`config.mk`:
```
export PLATFORM = asap7
export DESIGN_NAME = dr_word_deser
export DESIGN_NICKNAME = d
export VERILOG_FILES = /design/src/rtl/dr_word_deser.sv
export SDC_FILE = /design/constraint.sdc
export NUM_CORES = 1
export LEC_CHECK = 0
export ABC_AREA = 1
export BUFFER_PORTS_ARGS = -buffer_cell BUFx4_ASAP7_75t_R
export CORE_ASPECT_RATIO = 1.25
export CORE_MARGIN = 1
export CORE_UTILIZATION = 52
export CORNER = BC
export CTS_CLUSTER_SIZE = 20
export DETAILED_ROUTE_END_ITERATION = 8
export PLACE_DENSITY = 0.79
export SYNTH_ARGS = -nofsm -noshare
export SYNTH_HDL_FRONTEND = slang
export SYNTH_SLANG_ARGS = --single-unit
export TNS_END_PERCENT = 100
```
`constraint.sdc`:
```
# times in ps, capacitances in fF
create_clock -name clk -period 180 [get_ports clk]
set_clock_uncertainty 20 [all_clocks]
set_input_delay 18 -clock clk [delete_from_list [all_inputs] [get_ports clk]]
set_output_delay 18 -clock clk [all_outputs]
set_load 5 [all_outputs]
```
`src/rtl/dr_word_deser.sv`:
```
// Dual-rail word deserializer: rebuilds one single-rail block from WORDS spacer/codeword pairs
// and flags spacer and code faults. Optional error counter: define DR_DESER_ERR_CNT_EN.
module dr_word_deser #(
    parameter int WORD_W = 32,
    parameter int WORDS  = 4
) (
    input  logic                     clk,
    input  logic                     reset,
    input  logic                     start,
    input  logic                     sp_pol,
    input  logic [WORD_W-1:0]        din_1,
    input  logic [WORD_W-1:0]        din_0,
    output logic                     busy,
    output logic [WORD_W*WORDS-1:0]  blk_out,
    output logic                     blk_valid,
    output logic                     err_spacer,
    output logic                     err_code,
    output logic [15:0]              err_cnt
);

    localparam int BLK_W = WORD_W * WORDS;
    localparam int IDX_W = (WORDS > 1) ? $clog2(WORDS) : 1;

    typedef enum logic [1:0] {
        IDLE,
        SPACER,
        DATA
    } state_t;

    state_t             state;
    logic [IDX_W-1:0]   idx;
    logic [BLK_W-1:0]   acc;
    logic [BLK_W-1:0]   next_acc;
    logic               spacer_bad;
    logic               code_bad;
    logic               last_word;

    assign spacer_bad = (din_1 != {WORD_W{sp_pol}}) || (din_0 != {WORD_W{sp_pol}});
    assign code_bad   = |(din_1 ~^ din_0);
    assign last_word  = (idx == IDX_W'(WORDS - 1));

    // Word 0 lands in the MSBs; the incoming word is merged so the final word
    // can go straight to blk_out on the completing edge.
    always_comb begin
        next_acc = acc;
        next_acc[BLK_W - 1 - int'(idx) * WORD_W -: WORD_W] = din_1;
    end

    always_ff @(posedge clk) begin
        if (!start && state == DATA) begin
            acc <= next_acc;
        end
    end

    always_ff @(posedge clk) begin
        if (reset) begin
            state      <= IDLE;
            busy       <= 1'b0;
            blk_out    <= '0;
            blk_valid  <= 1'b0;
            err_spacer <= 1'b0;
            err_code   <= 1'b0;
            idx        <= '0;
        end else begin
            blk_valid <= 1'b0;
            if (start) begin
                // Also serves as abort: partial words are simply overwritten later.
                state      <= SPACER;
                busy       <= 1'b1;
                idx        <= '0;
                err_spacer <= 1'b0;
                err_code   <= 1'b0;
            end else begin
                case (state)
                    SPACER: begin
                        if (spacer_bad) begin
                            err_spacer <= 1'b1;
                        end
                        state <= DATA;
                    end
                    DATA: begin
                        if (code_bad) begin
                            err_code <= 1'b1;
                        end
                        idx <= idx + 1'b1;
                        if (last_word) begin
                            state     <= IDLE;
                            busy      <= 1'b0;
                            blk_valid <= 1'b1;
                            blk_out   <= next_acc;
                            idx       <= '0;
                        end else begin
                            state <= SPACER;
                        end
                    end
                    default: ;
                endcase
            end
        end
    end

`ifdef DR_DESER_ERR_CNT_EN
    logic        err_hit;
    logic [15:0] cnt;

    assign err_hit = !start && ((state == SPACER && spacer_bad) || (state == DATA && code_bad));

    // Lifetime fault counter: survives starts, only reset clears it.
    always_ff @(posedge clk) begin
        if (reset) begin
            cnt <= '0;
        end else if (err_hit && cnt != 16'hFFFF) begin
            cnt <= cnt + 16'd1;
        end
    end

    assign err_cnt = cnt;
`else
    assign err_cnt = '0;
`endif

endmodule

```
## Word level (Yosys, flattened, before mapping)

Index checks and enable logic that the tools add are counted.

| storage, ports and cells | value |
|---|---|
| output and inout bits | 148 |
| bits in registers | 264 |
| bits of input ports | 68 |

| cells by class | value |
|---|---|
| bitwise logic cells | 3 |
| shift-type cells | 2 |
| add/sub/neg operators | 3 |
| multiplexer cells | 9 |
| eq/ne operators | 5 |
| reductions and logical operators | 14 |

Operators by type and width:

| cell | count |
|---|---|
| variable shift 32 x 33 -> 159 bit, first input constant | 1 |
| variable part select 32 x 33 -> 159 bit | 1 |
| bitwise mux 128 bit | 1 |
| != test 32 bit | 2 |
| negator 8 -> 33 bit | 1 |
| OR reduction 32 bit | 1 |
| bitwise XNOR 32 bit | 1 |
| subtractor 7 x 7 -> 8 bit, first input constant | 1 |
| two-way mux 1 bit | 6 |
| AND reduction 2 bit | 3 |
| nonzero test 2 bit | 3 |
| == test 2 bit, second input constant | 2 |
| one-hot mux 2 bit (2 select lines) | 1 |
| AND reduction 3 bit | 1 |
| nonzero test 3 bit | 1 |
| OR reduction 3 bit | 1 |
| adder 2 x 1 -> 2 bit, second input constant | 1 |
| == test 2 x 1 -> 1 bit, second input constant | 1 |
| two-way mux 2 bit | 1 |
| NOT 1 bit | 2 |
| OR reduction 2 bit | 1 |
| logical AND 1 bit | 1 |
| zero test 1 bit | 1 |
| logical OR 1 bit | 1 |

## Logic depth before layout (Yosys ltp)

Gate-level depths: netlist of the first run.

| logic depth | value |
|---|---|
| depth after elaboration | 4 |
| depth in mapped cells | 10 |

## Least setup slack after synthesis of the first run

OpenSTA, ideal clock, no wires.

| timing | value |
|---|---|
| kind | reg-to-reg |
| start point | register idx[0] |
| end point | register blk_out[75] |
| path slack | -17.0 ps |
| data arrival time | 161.9 ps |
| library setup time | 15.1 ps |
| buffers on the path | 2 |
| cell stages (with the launch flop) | 7 |
| cell sequence | DFFHQNx1 > INVx1 > BUFx2 > BUFx2 > AND3x1 > AO21x1 > AO22x2 |

| on the way | value |
|---|---|
| cells in the longest elaborated chain, start to end | 4 |

Ends and longest elaborated chain:

| item | line | source |
|---|---|---|
| start, declared | 31 | `logic [IDX_W-1:0] idx;` |
| start signal, assigned | 85 | `idx <= idx + 1'b1;` |
| subtractor 7 x 7 -> 8 bit | 46 | `next_acc[BLK_W - 1 - int'(idx) * WORD_W -: WORD_W] = din_1;` |
| negator 8 -> 33 bit | 46 |  |
| variable part select 32 x 33 -> 159 bit or variable shift 32 x 33 -> 159 bit (tied branches) | 46 |  |
| bitwise mux 128 bit | 46 |  |
| end signal, assigned | 90 | `blk_out <= next_acc;` |
| end, declared | 14 | `output logic [WORD_W*WORDS-1:0] blk_out,` |

Several ways; a longest one is shown, not always the timed one.
A chain may end at the register's enable or synchronous reset.

## Final worst setup path of the first run

| timing | value |
|---|---|
| start point | register idx[1] |
| end point | register blk_out[58] |

The elaborated chain is that of the path after synthesis.

==> flow_summary.toml, run 1 <==
[detailed_routing]
totalWireLength_um = 4890
via_count = 14100
drtAntennaViolNets = 0
drc = 0
drtPass1Iterations = 4
drt_iter0_markers = 346
wire_per_inst_um = 2.47
drt-vias-per-instance = 7.10

[status]
status = "finished with violations"
violations = "setup timing"

[floorplanning]
die_h_um = 23.0
die_w_um = 18.8
die_area_um2 = 432
core_region_area_um2 = 348
ios = 216
num_rows = 77
initial_core_util = 0.527

[critical_path]
cp_max_fo = 18
cp.required_ps = 226
critical-path-top-delay-family = "buffers and inverters"
r2r_setup_slack_ps = -15
cpMaxStageDelayCell = "DFFHQNx1"
r2r_start = "idx[1]"
worst_setup_path_end_kind = "register"
crit_arrival_ps = 241
path_buf_inv = 4
critPathMaxStageDelay_ps = 40
path_cells = "BUFx3, INVx5, NAND2x2, BUFx24, NOR2x1, AO21x1, INVx1, AO22x2"
reg2reg_depth = 8
critPathLaunchType = "register"
path_class = "register to register"
r2r_end = "blk_out[58]"
startpoint = "idx[1]"

[synthesis]
ys_seq_elements = 263
synthCells = 1490
yosys-top-cells-area = "DFFHQNx1 42%, NOR2x1 13%, AO21x1 12%, AO22x2 9.8%, INVx1 5.8%"
yosysWarnings = 1
ys_types = 29
synth_commonest_cells = "265 x NOR2x1, 263 x DFFHQNx1, 256 x AO21x1"
netlist.area_leader.share = 0.418
yosysMostFrequentCell = "NOR2x1"
ys.flop_type = "DFFHQNx1"
syn_area_um2 = 183
synth_area_per_cell_um2 = 0.123
seq_area_frac_synth = 0.418
synth_top_area_cell = "DFFHQNx1"
async_flop_share = 0

[cells_and_area]
fin_area_um2 = 230
drive_gt1_frac = 0.383
nNetsFinal = 1879
antenna_cells_inserted = 0
n_fill_cell = 1640
final_cells = 1984
syn2layout_area_growth_pct = 25.4
final_util = 0.661

[power]
ir_worst_vdd_mv = 9.20
switchingPower_mw = 1.72
clkPwrFrac = 0.276
comb_power_share = 0.231
seq_power_share = 0.492
pwr_density_cell_nw_per_um2 = 27300
internal-power_mw = 4.56
swShare = 0.274
power_leakage_nw = 157

[hold_path]
min_to = "blk_out[112]"
hold_depth = 6
min_from = "din_1[16]"
hp-class = "input pin to register"

[grt]
grt_max_degree = 35
grt_pass1_vias = 12500
grt_pass1_wl_um = 7030
track_usage = 0.131
grt_overflow = 0

[timing]
grt_setup_unrepaired = "yes"
hold_viol = 0
min_period_ps = 195
period_share = 1.08
setup-violations-final = 294
tns_ps = -2084
setup_slack_ps = -15.2
slew_violations = 0
worst_pin_slew_ps = 63.6
max_slew_margin = 0.801
max_freq_mhz = 5120
hold_slack_ps = 3.09

[job]
max-cap-violations = 0

[clock_network]
clk_latency_ps = 75
cts_tree = "done"
cts_root_buf = "BUFx4"
cts.clk_slew.worst_paths_ps = 14
cts.sinks = 263
ctsHtreeMaxLevel = 1
cts_buffers = 28
cts.path.max_buffers = 3

[place]
placed_cells = 1782
dpl_cell_area_um2 = 206
portBuffers = 199
place_congestion = 0.565
hpwl_um = 3140
worst min-delay path: stages:
cell and delay (ps):
BUFx2 10, BUFx2 12, BUFx4 20, BUFx2 18
AO21x1 17, AO22x2 15
per-stage QoR:
step           power, mW  setup slack (ps)
6_report            6.27             -15.2
5_1_grt             6.42             -17.8
4_1_cts             6.24             -9.72
3_5_place_dp        4.49             -13.7
3_3_place_gp        4.46             -12.2
2_1_floorplan       4.31             -8.68
area by class of cell:
| cell class | instances | area [µm²] | share of cell area |
|---|---|---|---|
| clock inverters | 1 | 0.102 | 0.000444 |
| multi-input cells | 847 | 85.9 | 0.374 |
| clock buffers | 48 | 6.95 | 0.0302 |
| well taps | 154 | 4.49 | 0.0195 |
| tie cells | 16 | 0.700 | 0.00304 |
| inverters | 244 | 11.5 | 0.0499 |
| flip-flops and latches | 263 | 76.7 | 0.334 |
| repair buffers | 411 | 43.6 | 0.190 |
power by group through the flow:
stage,combinational [mW],sequential (mW),clock [mW]
floorplan,1.18,3.13,0
global placement,1.32,3.14,0
detailed placement,1.34,3.15,0
CTS,1.42,3.09,1.73
global route,1.51,3.11,1.80
finish,1.45,3.09,1.73
cell families (layout without fill, tap and decap cells):
logic type,count (synthesis),in the layout,synth area share
xor gates and xnor gates,31,31,0.0271
DFF,263,263,0.418
other,1,16,0.000239
AOI/OAI and AO/OA,392,392,0.228
buffers and inverters,380,704,0.117
and+or+nand+nor,423,424,0.209
metal layers:
layer  GRT usage  routed length (µm)  vias to the layer above
M1             -                   -                     5341
M2         0.305                1620                     7476
M3         0.270                2390                     1132
M4        0.0338                 738                      144
M5        0.0261                 139                        0
M6             0                   0                        0
M7             0                   0                        -
timing repair:
action / 4_1_cts / 5_1_grt
gates resized for setup: 115 / 70
hold endpoints to repair: 263 / 5
endpoints found under the setup margin: 360 / 386
hold buffers: 123 / 3
setup buffers: 8 / 6
pin swaps: 11 / 24
gates cloned: 4 / 9
flip-flops by register name, indices dropped and copies added (netlist names):
name and flops:
acc 127, err_code 1, blk_out 128, blk_valid 1, idx 2, busy 1, err_spacer 1, state 2
layout by cell type (no fill, tap or decap), types with 8 or more instances in the layout:
cell type and count:
AO21x1 255, NOR3x1 8, OR2x2 9, BUFx8 26, INVx2 49, TIELOx1 16, AO22x2 124, BUFx4 151
NOR2x2 8, AND3x1 65, NAND2x1 55, NOR2x1 259, INVx1 193, XNOR2x2 28, BUFx6f 63, DFFHQNx1 262
BUFx2 134, BUFx4f 26, BUFx3 41, BUFx12f 10
worst max path at each step:
stage | to | slack (ps) | cells after the start
after floorplan | blk_out[40] | -9 | 7
after global placement | blk_out[77] | -12 | 6
after detailed placement | blk_out[77] | -14 | 6
after CTS | blk_out[76] | -10 | 8
after global routing | blk_out[60] | -18 | 6
final | blk_out[58] | -15 | 8
No activity file was read; power rests on OpenSTA's default activity.
==> run 2, diff against run 1 <==
--- a/config.mk
+++ b/config.mk
@@ -5,15 +5,14 @@
 export SDC_FILE = /design/constraint.sdc
 export NUM_CORES = 1
 export LEC_CHECK = 0
-export ABC_AREA = 1
 export BUFFER_PORTS_ARGS = -buffer_cell BUFx4_ASAP7_75t_R
 export CORE_ASPECT_RATIO = 1.25
 export CORE_MARGIN = 1
-export CORE_UTILIZATION = 52
+export CORE_UTILIZATION = 50
 export CORNER = BC
 export CTS_CLUSTER_SIZE = 20
 export DETAILED_ROUTE_END_ITERATION = 8
-export PLACE_DENSITY = 0.79
+export PLACE_DENSITY = 0.78
 export SYNTH_ARGS = -nofsm -noshare
 export SYNTH_HDL_FRONTEND = slang
 export SYNTH_SLANG_ARGS = --single-unit
==> run 2 against run 1 <==
  * The run still ends with setup timing unresolved
  * Power down 33%
  * Critical endpoint is now acc[37]
  * Critical path type unchanged
  * Clock power fell by 15%
  * Combinational power decreased by 61%
  * Register-to-register slack improved by 5 ps
  * Critical path depth decreased by 3
==> flow_summary.toml, run 2 <==
[synthesis]
syn_area_um2 = 141
ys_types = 28
yosysWarnings = 1
synth_commonest_cells = "232 x DFFHQNx1, 138 x INVx1, 100 x NOR2x1"
ys.flop_type = "DFFHQNx1"
synthCells = 1037
async_flop_share = 0
synth_top_area_cell = "DFFHQNx1"
netlist.area_leader.share = 0.481
synth_area_per_cell_um2 = 0.136
seq_area_frac_synth = 0.481
ys_seq_elements = 232
yosys-top-cells-area = "DFFHQNx1 48%, OAI21x1 8.0%, NOR2x1 6.2%, AO21x1 6.1%, OR4x1 5.9%"
yosysMostFrequentCell = "DFFHQNx1"

[cells_and_area]
layout_commonest_cell = "DFFHQNx1"
drive_gt1_frac = 0.487
final_cells = 1698
largestRegisters = "blk_out x128, acc x96"
seq_area_um2 = 67.7
antenna_cells_inserted = 0
multiInputGateArea_um2 = 62.8
final_util = 0.744
fin_area_um2 = 207
syn2layout_area_growth_pct = 47.4
largest_reg_flops = 128
nNetsFinal = 1614
regMostFlops = "blk_out"
mostFrequentLayoutCells = "229 x DFFHQNx1, 197 x BUFx3, 138 x BUFx2, 136 x INVx1, 97 x AO21x1"
n_fill_cell = 1067

[critical_path]
reg2reg_depth = 5
r2r_start = "state[1]"
startpoint = "state[1]"
cpMaxStageDelayCell = "DFFHQNx1"
critPathLaunchType = "register"
worst_setup_path_end_kind = "register"
cp_max_fo = 5
path_class = "register to register"
path_cells = "INVx2, AND3x4, AND3x4, BUFx4, AO21x1"
crit_arrival_ps = 232
path_common_cell = "AND3x4"
crit_cells = 5
critical-path-top-delay-family = "simple AND/OR/NAND/NOR gates"
r2r_end = "acc[37]"
cp.required_ps = 221
r2r_setup_slack_ps = -10
worstSetupEndpoint = "acc[37]"
path_buf_inv = 2
critPathMaxStageDelay_ps = 42

[floorplanning]
core_region_area_um2 = 279
die_h_um = 20.8
num_rows = 69
ios = 216
die_w_um = 17.0
initial_core_util = 0.505
die_area_um2 = 353

[timing]
hold_slack_ps = 2.38
slew_violations = 0
hold_viol = 0
period_share = 1.06
grt_setup_unrepaired = "yes"
worst_pin_slew_ps = 76.5
tns_ps = -942
min_period_ps = 190
setup_slack_ps = -10.4
max_freq_mhz = 5250
max_slew_margin = 0.761
setup-violations-final = 202

[status]
status = "finished with violations"
violations = "setup timing"

[grt]
track_usage = 0.130
grt_overflow = 0
grt_max_degree = 40
grt_pass1_wl_um = 5840
grt_pass1_vias = 11200

[detailed_routing]
drt_iter0_markers = 280
totalWireLength_um = 4160
drtPass1Iterations = 4
wire_per_inst_um = 2.45
drtAntennaViolNets = 0
drc = 0
via_count = 12200
drt-vias-per-instance = 7.17

[place]
hpwl_um = 2570
placed_cells = 1392
dpl_cell_area_um2 = 172
place_congestion = 0.562
portBuffers = 199

[clock_network]
cts.sinks = 232
cts_tree = "done"
cts.path.max_buffers = 3
cts_root_buf = "BUFx4"
clk_latency_ps = 72
ctsHtreeMaxLevel = 1
cts_buffers = 25
cts.clk_slew.worst_paths_ps = 13

[job]
max-cap-violations = 0

[power]
ir_worst_vdd_mv = 7.41
power_leakage_nw = 160
pwr_density_cell_nw_per_um2 = 20400

[hold_path]
hp-class = "input pin to register"
==> run 2: changes by cell type in the layout (fill, tap and decap cells not counted), moves of 55 or more <==
cell and delta:
NOR2x1 -237, AO21x1 -158, BUFx3 +156, AO22x2 -124, OAI21x1 +94, OR4x1 +81, BUFx4 -78, NOR2x2 +71
INVx1 -57, BUFx4f +55
==> run 2: worst min path at each step <==
stage	from	endpoint	slack [ps]	depth (start not counted)
after global routing	din_1[31]	acc[63]	0.4	6
after CTS	din_1[28]	acc[124]	0.2	6
after global placement	blk_out[122]	blk_out[122]	15	1
after floorplan	din_1[3]	acc[35]	1	1
after detailed placement	blk_out[92]	blk_out[92]	15	1
final	din_1[31]	acc[63]	2	6
==> run 2: power breakdown <==
group	internal (mW)	total (mW)	switching, mW
Clock	0.782	1.47	0.687
Sequential	2.09	2.19	0.0963
Combinational	0.333	0.571	0.238
Total	3.21	4.23	1.02
==> run 2: worst register-to-register path: cells and delay by family (launching register included) <==
family                 cells  stage delay (ps)
AO/OA/AOI/OAI              1               17
buffers and inverters      2               43
flip-flops                 1               42
AND/OR/NAND/NOR            2               58
==> run 2: final cells by class <==
type | count | share of cell area
clock buffer | 39 | 0.0274
clock inverter | 2 | 0.000844
inverter | 138 | 0.0293
multi-input combinational | 552 | 0.303
sequential | 232 | 0.327
tap | 138 | 0.0194
tie | 16 | 0.00338
timing repair buffer | 581 | 0.290
==> run 2: repair_timing <==
action,CTS,global route
endpoints found under the hold margin,201,4
hold buffers,127,3
setup buffers,89,26
pin swaps,3,38
resized for setup,104,180
gates cloned,10,10
endpoints found under the setup margin,306,353
==> run 2: metrics by stage <==
stage                     power [mW]  worst slack (ps)
after global placement          2.71             -13.5
after detailed placement        2.72             -15.5
after floorplan                 2.58             -7.29
after CTS                       4.19             -6.12
after global routing            4.30             -11.5
final                           4.23             -10.4
==> run 2: logic make-up after synthesis <==
group           after synthesis  synth area share
buf+inv                     257             0.115
other cells                   1          0.000311
compound gates              236             0.175
flops                       232             0.481
simple gates                281             0.194
xor+xnor                     30            0.0343
==> run 2: layer usage <==
layer | share of wire | GRT usage | vias to the layer above | wire (µm)
M6 | 0 | 0 | 0 | 0
M5 | 0.047 | 0.0347 | 0 | 197
M2 | 0.29 | 0.262 | 6342 | 1210
M7 | 0 | 0 | - | 0
M1 | - | - | 4511 | -
M3 | 0.52 | 0.286 | 1111 | 2160
M4 | 0.14 | 0.0455 | 214 | 597
==> run 3, diff against run 2 <==
--- a/config.mk
+++ b/config.mk
@@ -6,13 +6,15 @@
 export NUM_CORES = 1
 export LEC_CHECK = 0
 export BUFFER_PORTS_ARGS = -buffer_cell BUFx4_ASAP7_75t_R
+export CELL_PAD_IN_SITES_DETAIL_PLACEMENT = 0
+export CELL_PAD_IN_SITES_GLOBAL_PLACEMENT = 1
 export CORE_ASPECT_RATIO = 1.25
 export CORE_MARGIN = 1
-export CORE_UTILIZATION = 50
+export CORE_UTILIZATION = 40
 export CORNER = BC
 export CTS_CLUSTER_SIZE = 20
 export DETAILED_ROUTE_END_ITERATION = 8
-export PLACE_DENSITY = 0.78
+export PLACE_DENSITY = 0.79
 export SYNTH_ARGS = -nofsm -noshare
 export SYNTH_HDL_FRONTEND = slang
 export SYNTH_SLANG_ARGS = --single-unit
==> run 3 against run 2 <==
  * Power up 5.0%
  * Sequential cell count did not move
  * Setup slack worse by 2.5 ps
  * Critical path type unchanged
  * Critical path depth up 2
  * Global-route usage is 1.9 points lower
  * The run still ends with setup timing unresolved
  * Sequential share of layout area fell by 1.1 points
  * Non-clock buffer count is 21 higher
  * Cell area grew 3.4%
==> flow_summary.toml, run 3 (same netlist as run 2, synthesis figures left out) <==
[status]
status = "finished with violations"
violations = "setup timing"

[power]
pwr_density_cell_nw_per_um2 = 20700
finalPower_mw = 4.44
ir_worst_vdd_mv = 8.60
power_leakage_nw = 171

[timing]
min_period_ps = 193
slew_violations = 0
max_slew_margin = 0.778
worst_pin_slew_ps = 71.0
max_freq_mhz = 5190
tns_ps = -1521
grt_setup_unrepaired = "yes"
hold_slack_ps = 3.13
hold_viol = 0
setup-violations-final = 216
period_share = 1.07
setup_slack_ps = -12.8

[cells_and_area]
mostFrequentLayoutCells = "229 x DFFHQNx1, 192 x BUFx3, 167 x BUFx6f, 151 x BUFx2, 118 x INVx1"
nNetsFinal = 1633
largest_reg_flops = 128
antenna_cells_inserted = 0
multiInputGateArea_um2 = 62.3
drive_gt1_frac = 0.504
seq_area_um2 = 67.7
syn2layout_area_growth_pct = 52.4
largestRegisters = "blk_out x128, acc x96"
final_util = 0.616
layout_commonest_cell = "DFFHQNx1"
n_fill_cell = 1653
regMostFlops = "blk_out"
final_cells = 1738

[grt]
grt_overflow = 0
track_usage = 0.111
grt_max_degree = 52
grt_pass1_vias = 11000
grt_pass1_wl_um = 6040

[detailed_routing]
drtPass1Iterations = 4
drt_iter0_markers = 262
drt-vias-per-instance = 6.87
drc = 0
wire_per_inst_um = 2.36
via_count = 11900
drtAntennaViolNets = 0
totalWireLength_um = 4100

[floorplanning]
core_region_area_um2 = 348
die_h_um = 23.0
num_rows = 77
die_w_um = 18.8
ios = 216
initial_core_util = 0.404
die_area_um2 = 431

[critical_path]
path_buf_inv = 3
path_cells = "INVx2, AND3x4, AND3x4, BUFx6f, BUFx12f, NOR2x2, AO21x1"
worst_setup_path_end_kind = "register"
cp_max_fo = 7
crit_arrival_ps = 240
critical-path-top-delay-family = "simple AND/OR/NAND/NOR gates"
cpMaxStageDelayCell = "DFFHQNx1"
critPathLaunchType = "register"
path_common_cell = "AND3x4"
path_class = "register to register"
critPathMaxStageDelay_ps = 41
cp.required_ps = 227

[place]
place_congestion = 0.568
hpwl_um = 2700
portBuffers = 199
placed_cells = 1400

[clock_network]
clk_latency_ps = 73
ctsHtreeMaxLevel = 1
cts.clk_slew.worst_paths_ps = 14
cts_tree = "done"
cts_buffers = 26
cts.path.max_buffers = 3
cts_root_buf = "BUFx4"
cts.sinks = 232

[job]
max-cap-violations = 0

[hold_path]
hp-class = "input pin to register"
run 3: cell type report:
| cell class | count | share of cell area |
|---|---|---|
| clock buffer | 46 | 0.0325 |
| sequential | 232 | 0.316 |
| multi-input combinational | 549 | 0.291 |
| clock inverter | 1 | 0.000544 |
| tie | 16 | 0.00327 |
| timing repair buffer | 602 | 0.307 |
| inverter | 138 | 0.0295 |
| tap | 154 | 0.0210 |
run 3: worst paths after layout:
path / start / endpoint / slack (ps) / depth (start not counted)
worst max-delay path: state[1] / acc[86] / -13 / 7
worst min-delay path: din_1[6] / acc[38] / 3 / 6
worst max register to register: state[1] / acc[86] / -13 / 7
worst min register to register: blk_out[119] / blk_out[119] / 15 / 1
run 3: metrics by stage:
step                      worst slack [ps]  instance area [µm²]
final                                -12.8                  214
after CTS                            -9.29                  207
after detailed placement             -14.5                  172
after global routing                 -15.5                  214
after floorplan                      -7.29                  148
after global placement               -13.3                  172
run 3: worst reg2reg max path: stages (launching register included):
cell      delay [ps]
DFFHQNx1          41
INVx2             11
AND3x4            26
AND3x4            29
BUFx6f            16
BUFx12f           13
NOR2x2            13
AO21x1            17
run 3: power breakdown:
part | internal [mW] | leakage (nW) | switching [mW]
sequential | 2.09 | 35.4 | 0.0945
clock | 0.963 | 5.98 | 0.710
combinational | 0.344 | 130 | 0.236
run 3: layer usage:
metal / vias to the layer above / wire length, µm / track usage
M5: 0 / 130 / 0.0279
M2: 6408 / 1430 / 0.240
M3: 840 / 2070 / 0.237
M4: 151 / 469 / 0.0342
M6: 0 / 0 / 0
M7: - / 0 / 0
M1: 4546 / - / -
run 3: what timing repair did:
action                                  4_1_cts  5_1_grt
gates resized for setup                     229      153
setup buffers                                94       28
endpoints found under the hold margin       203        2
pin swaps                                    47       29
hold buffers                                144        2
endpoints found under the setup margin      316      355
cloned                                       16        9
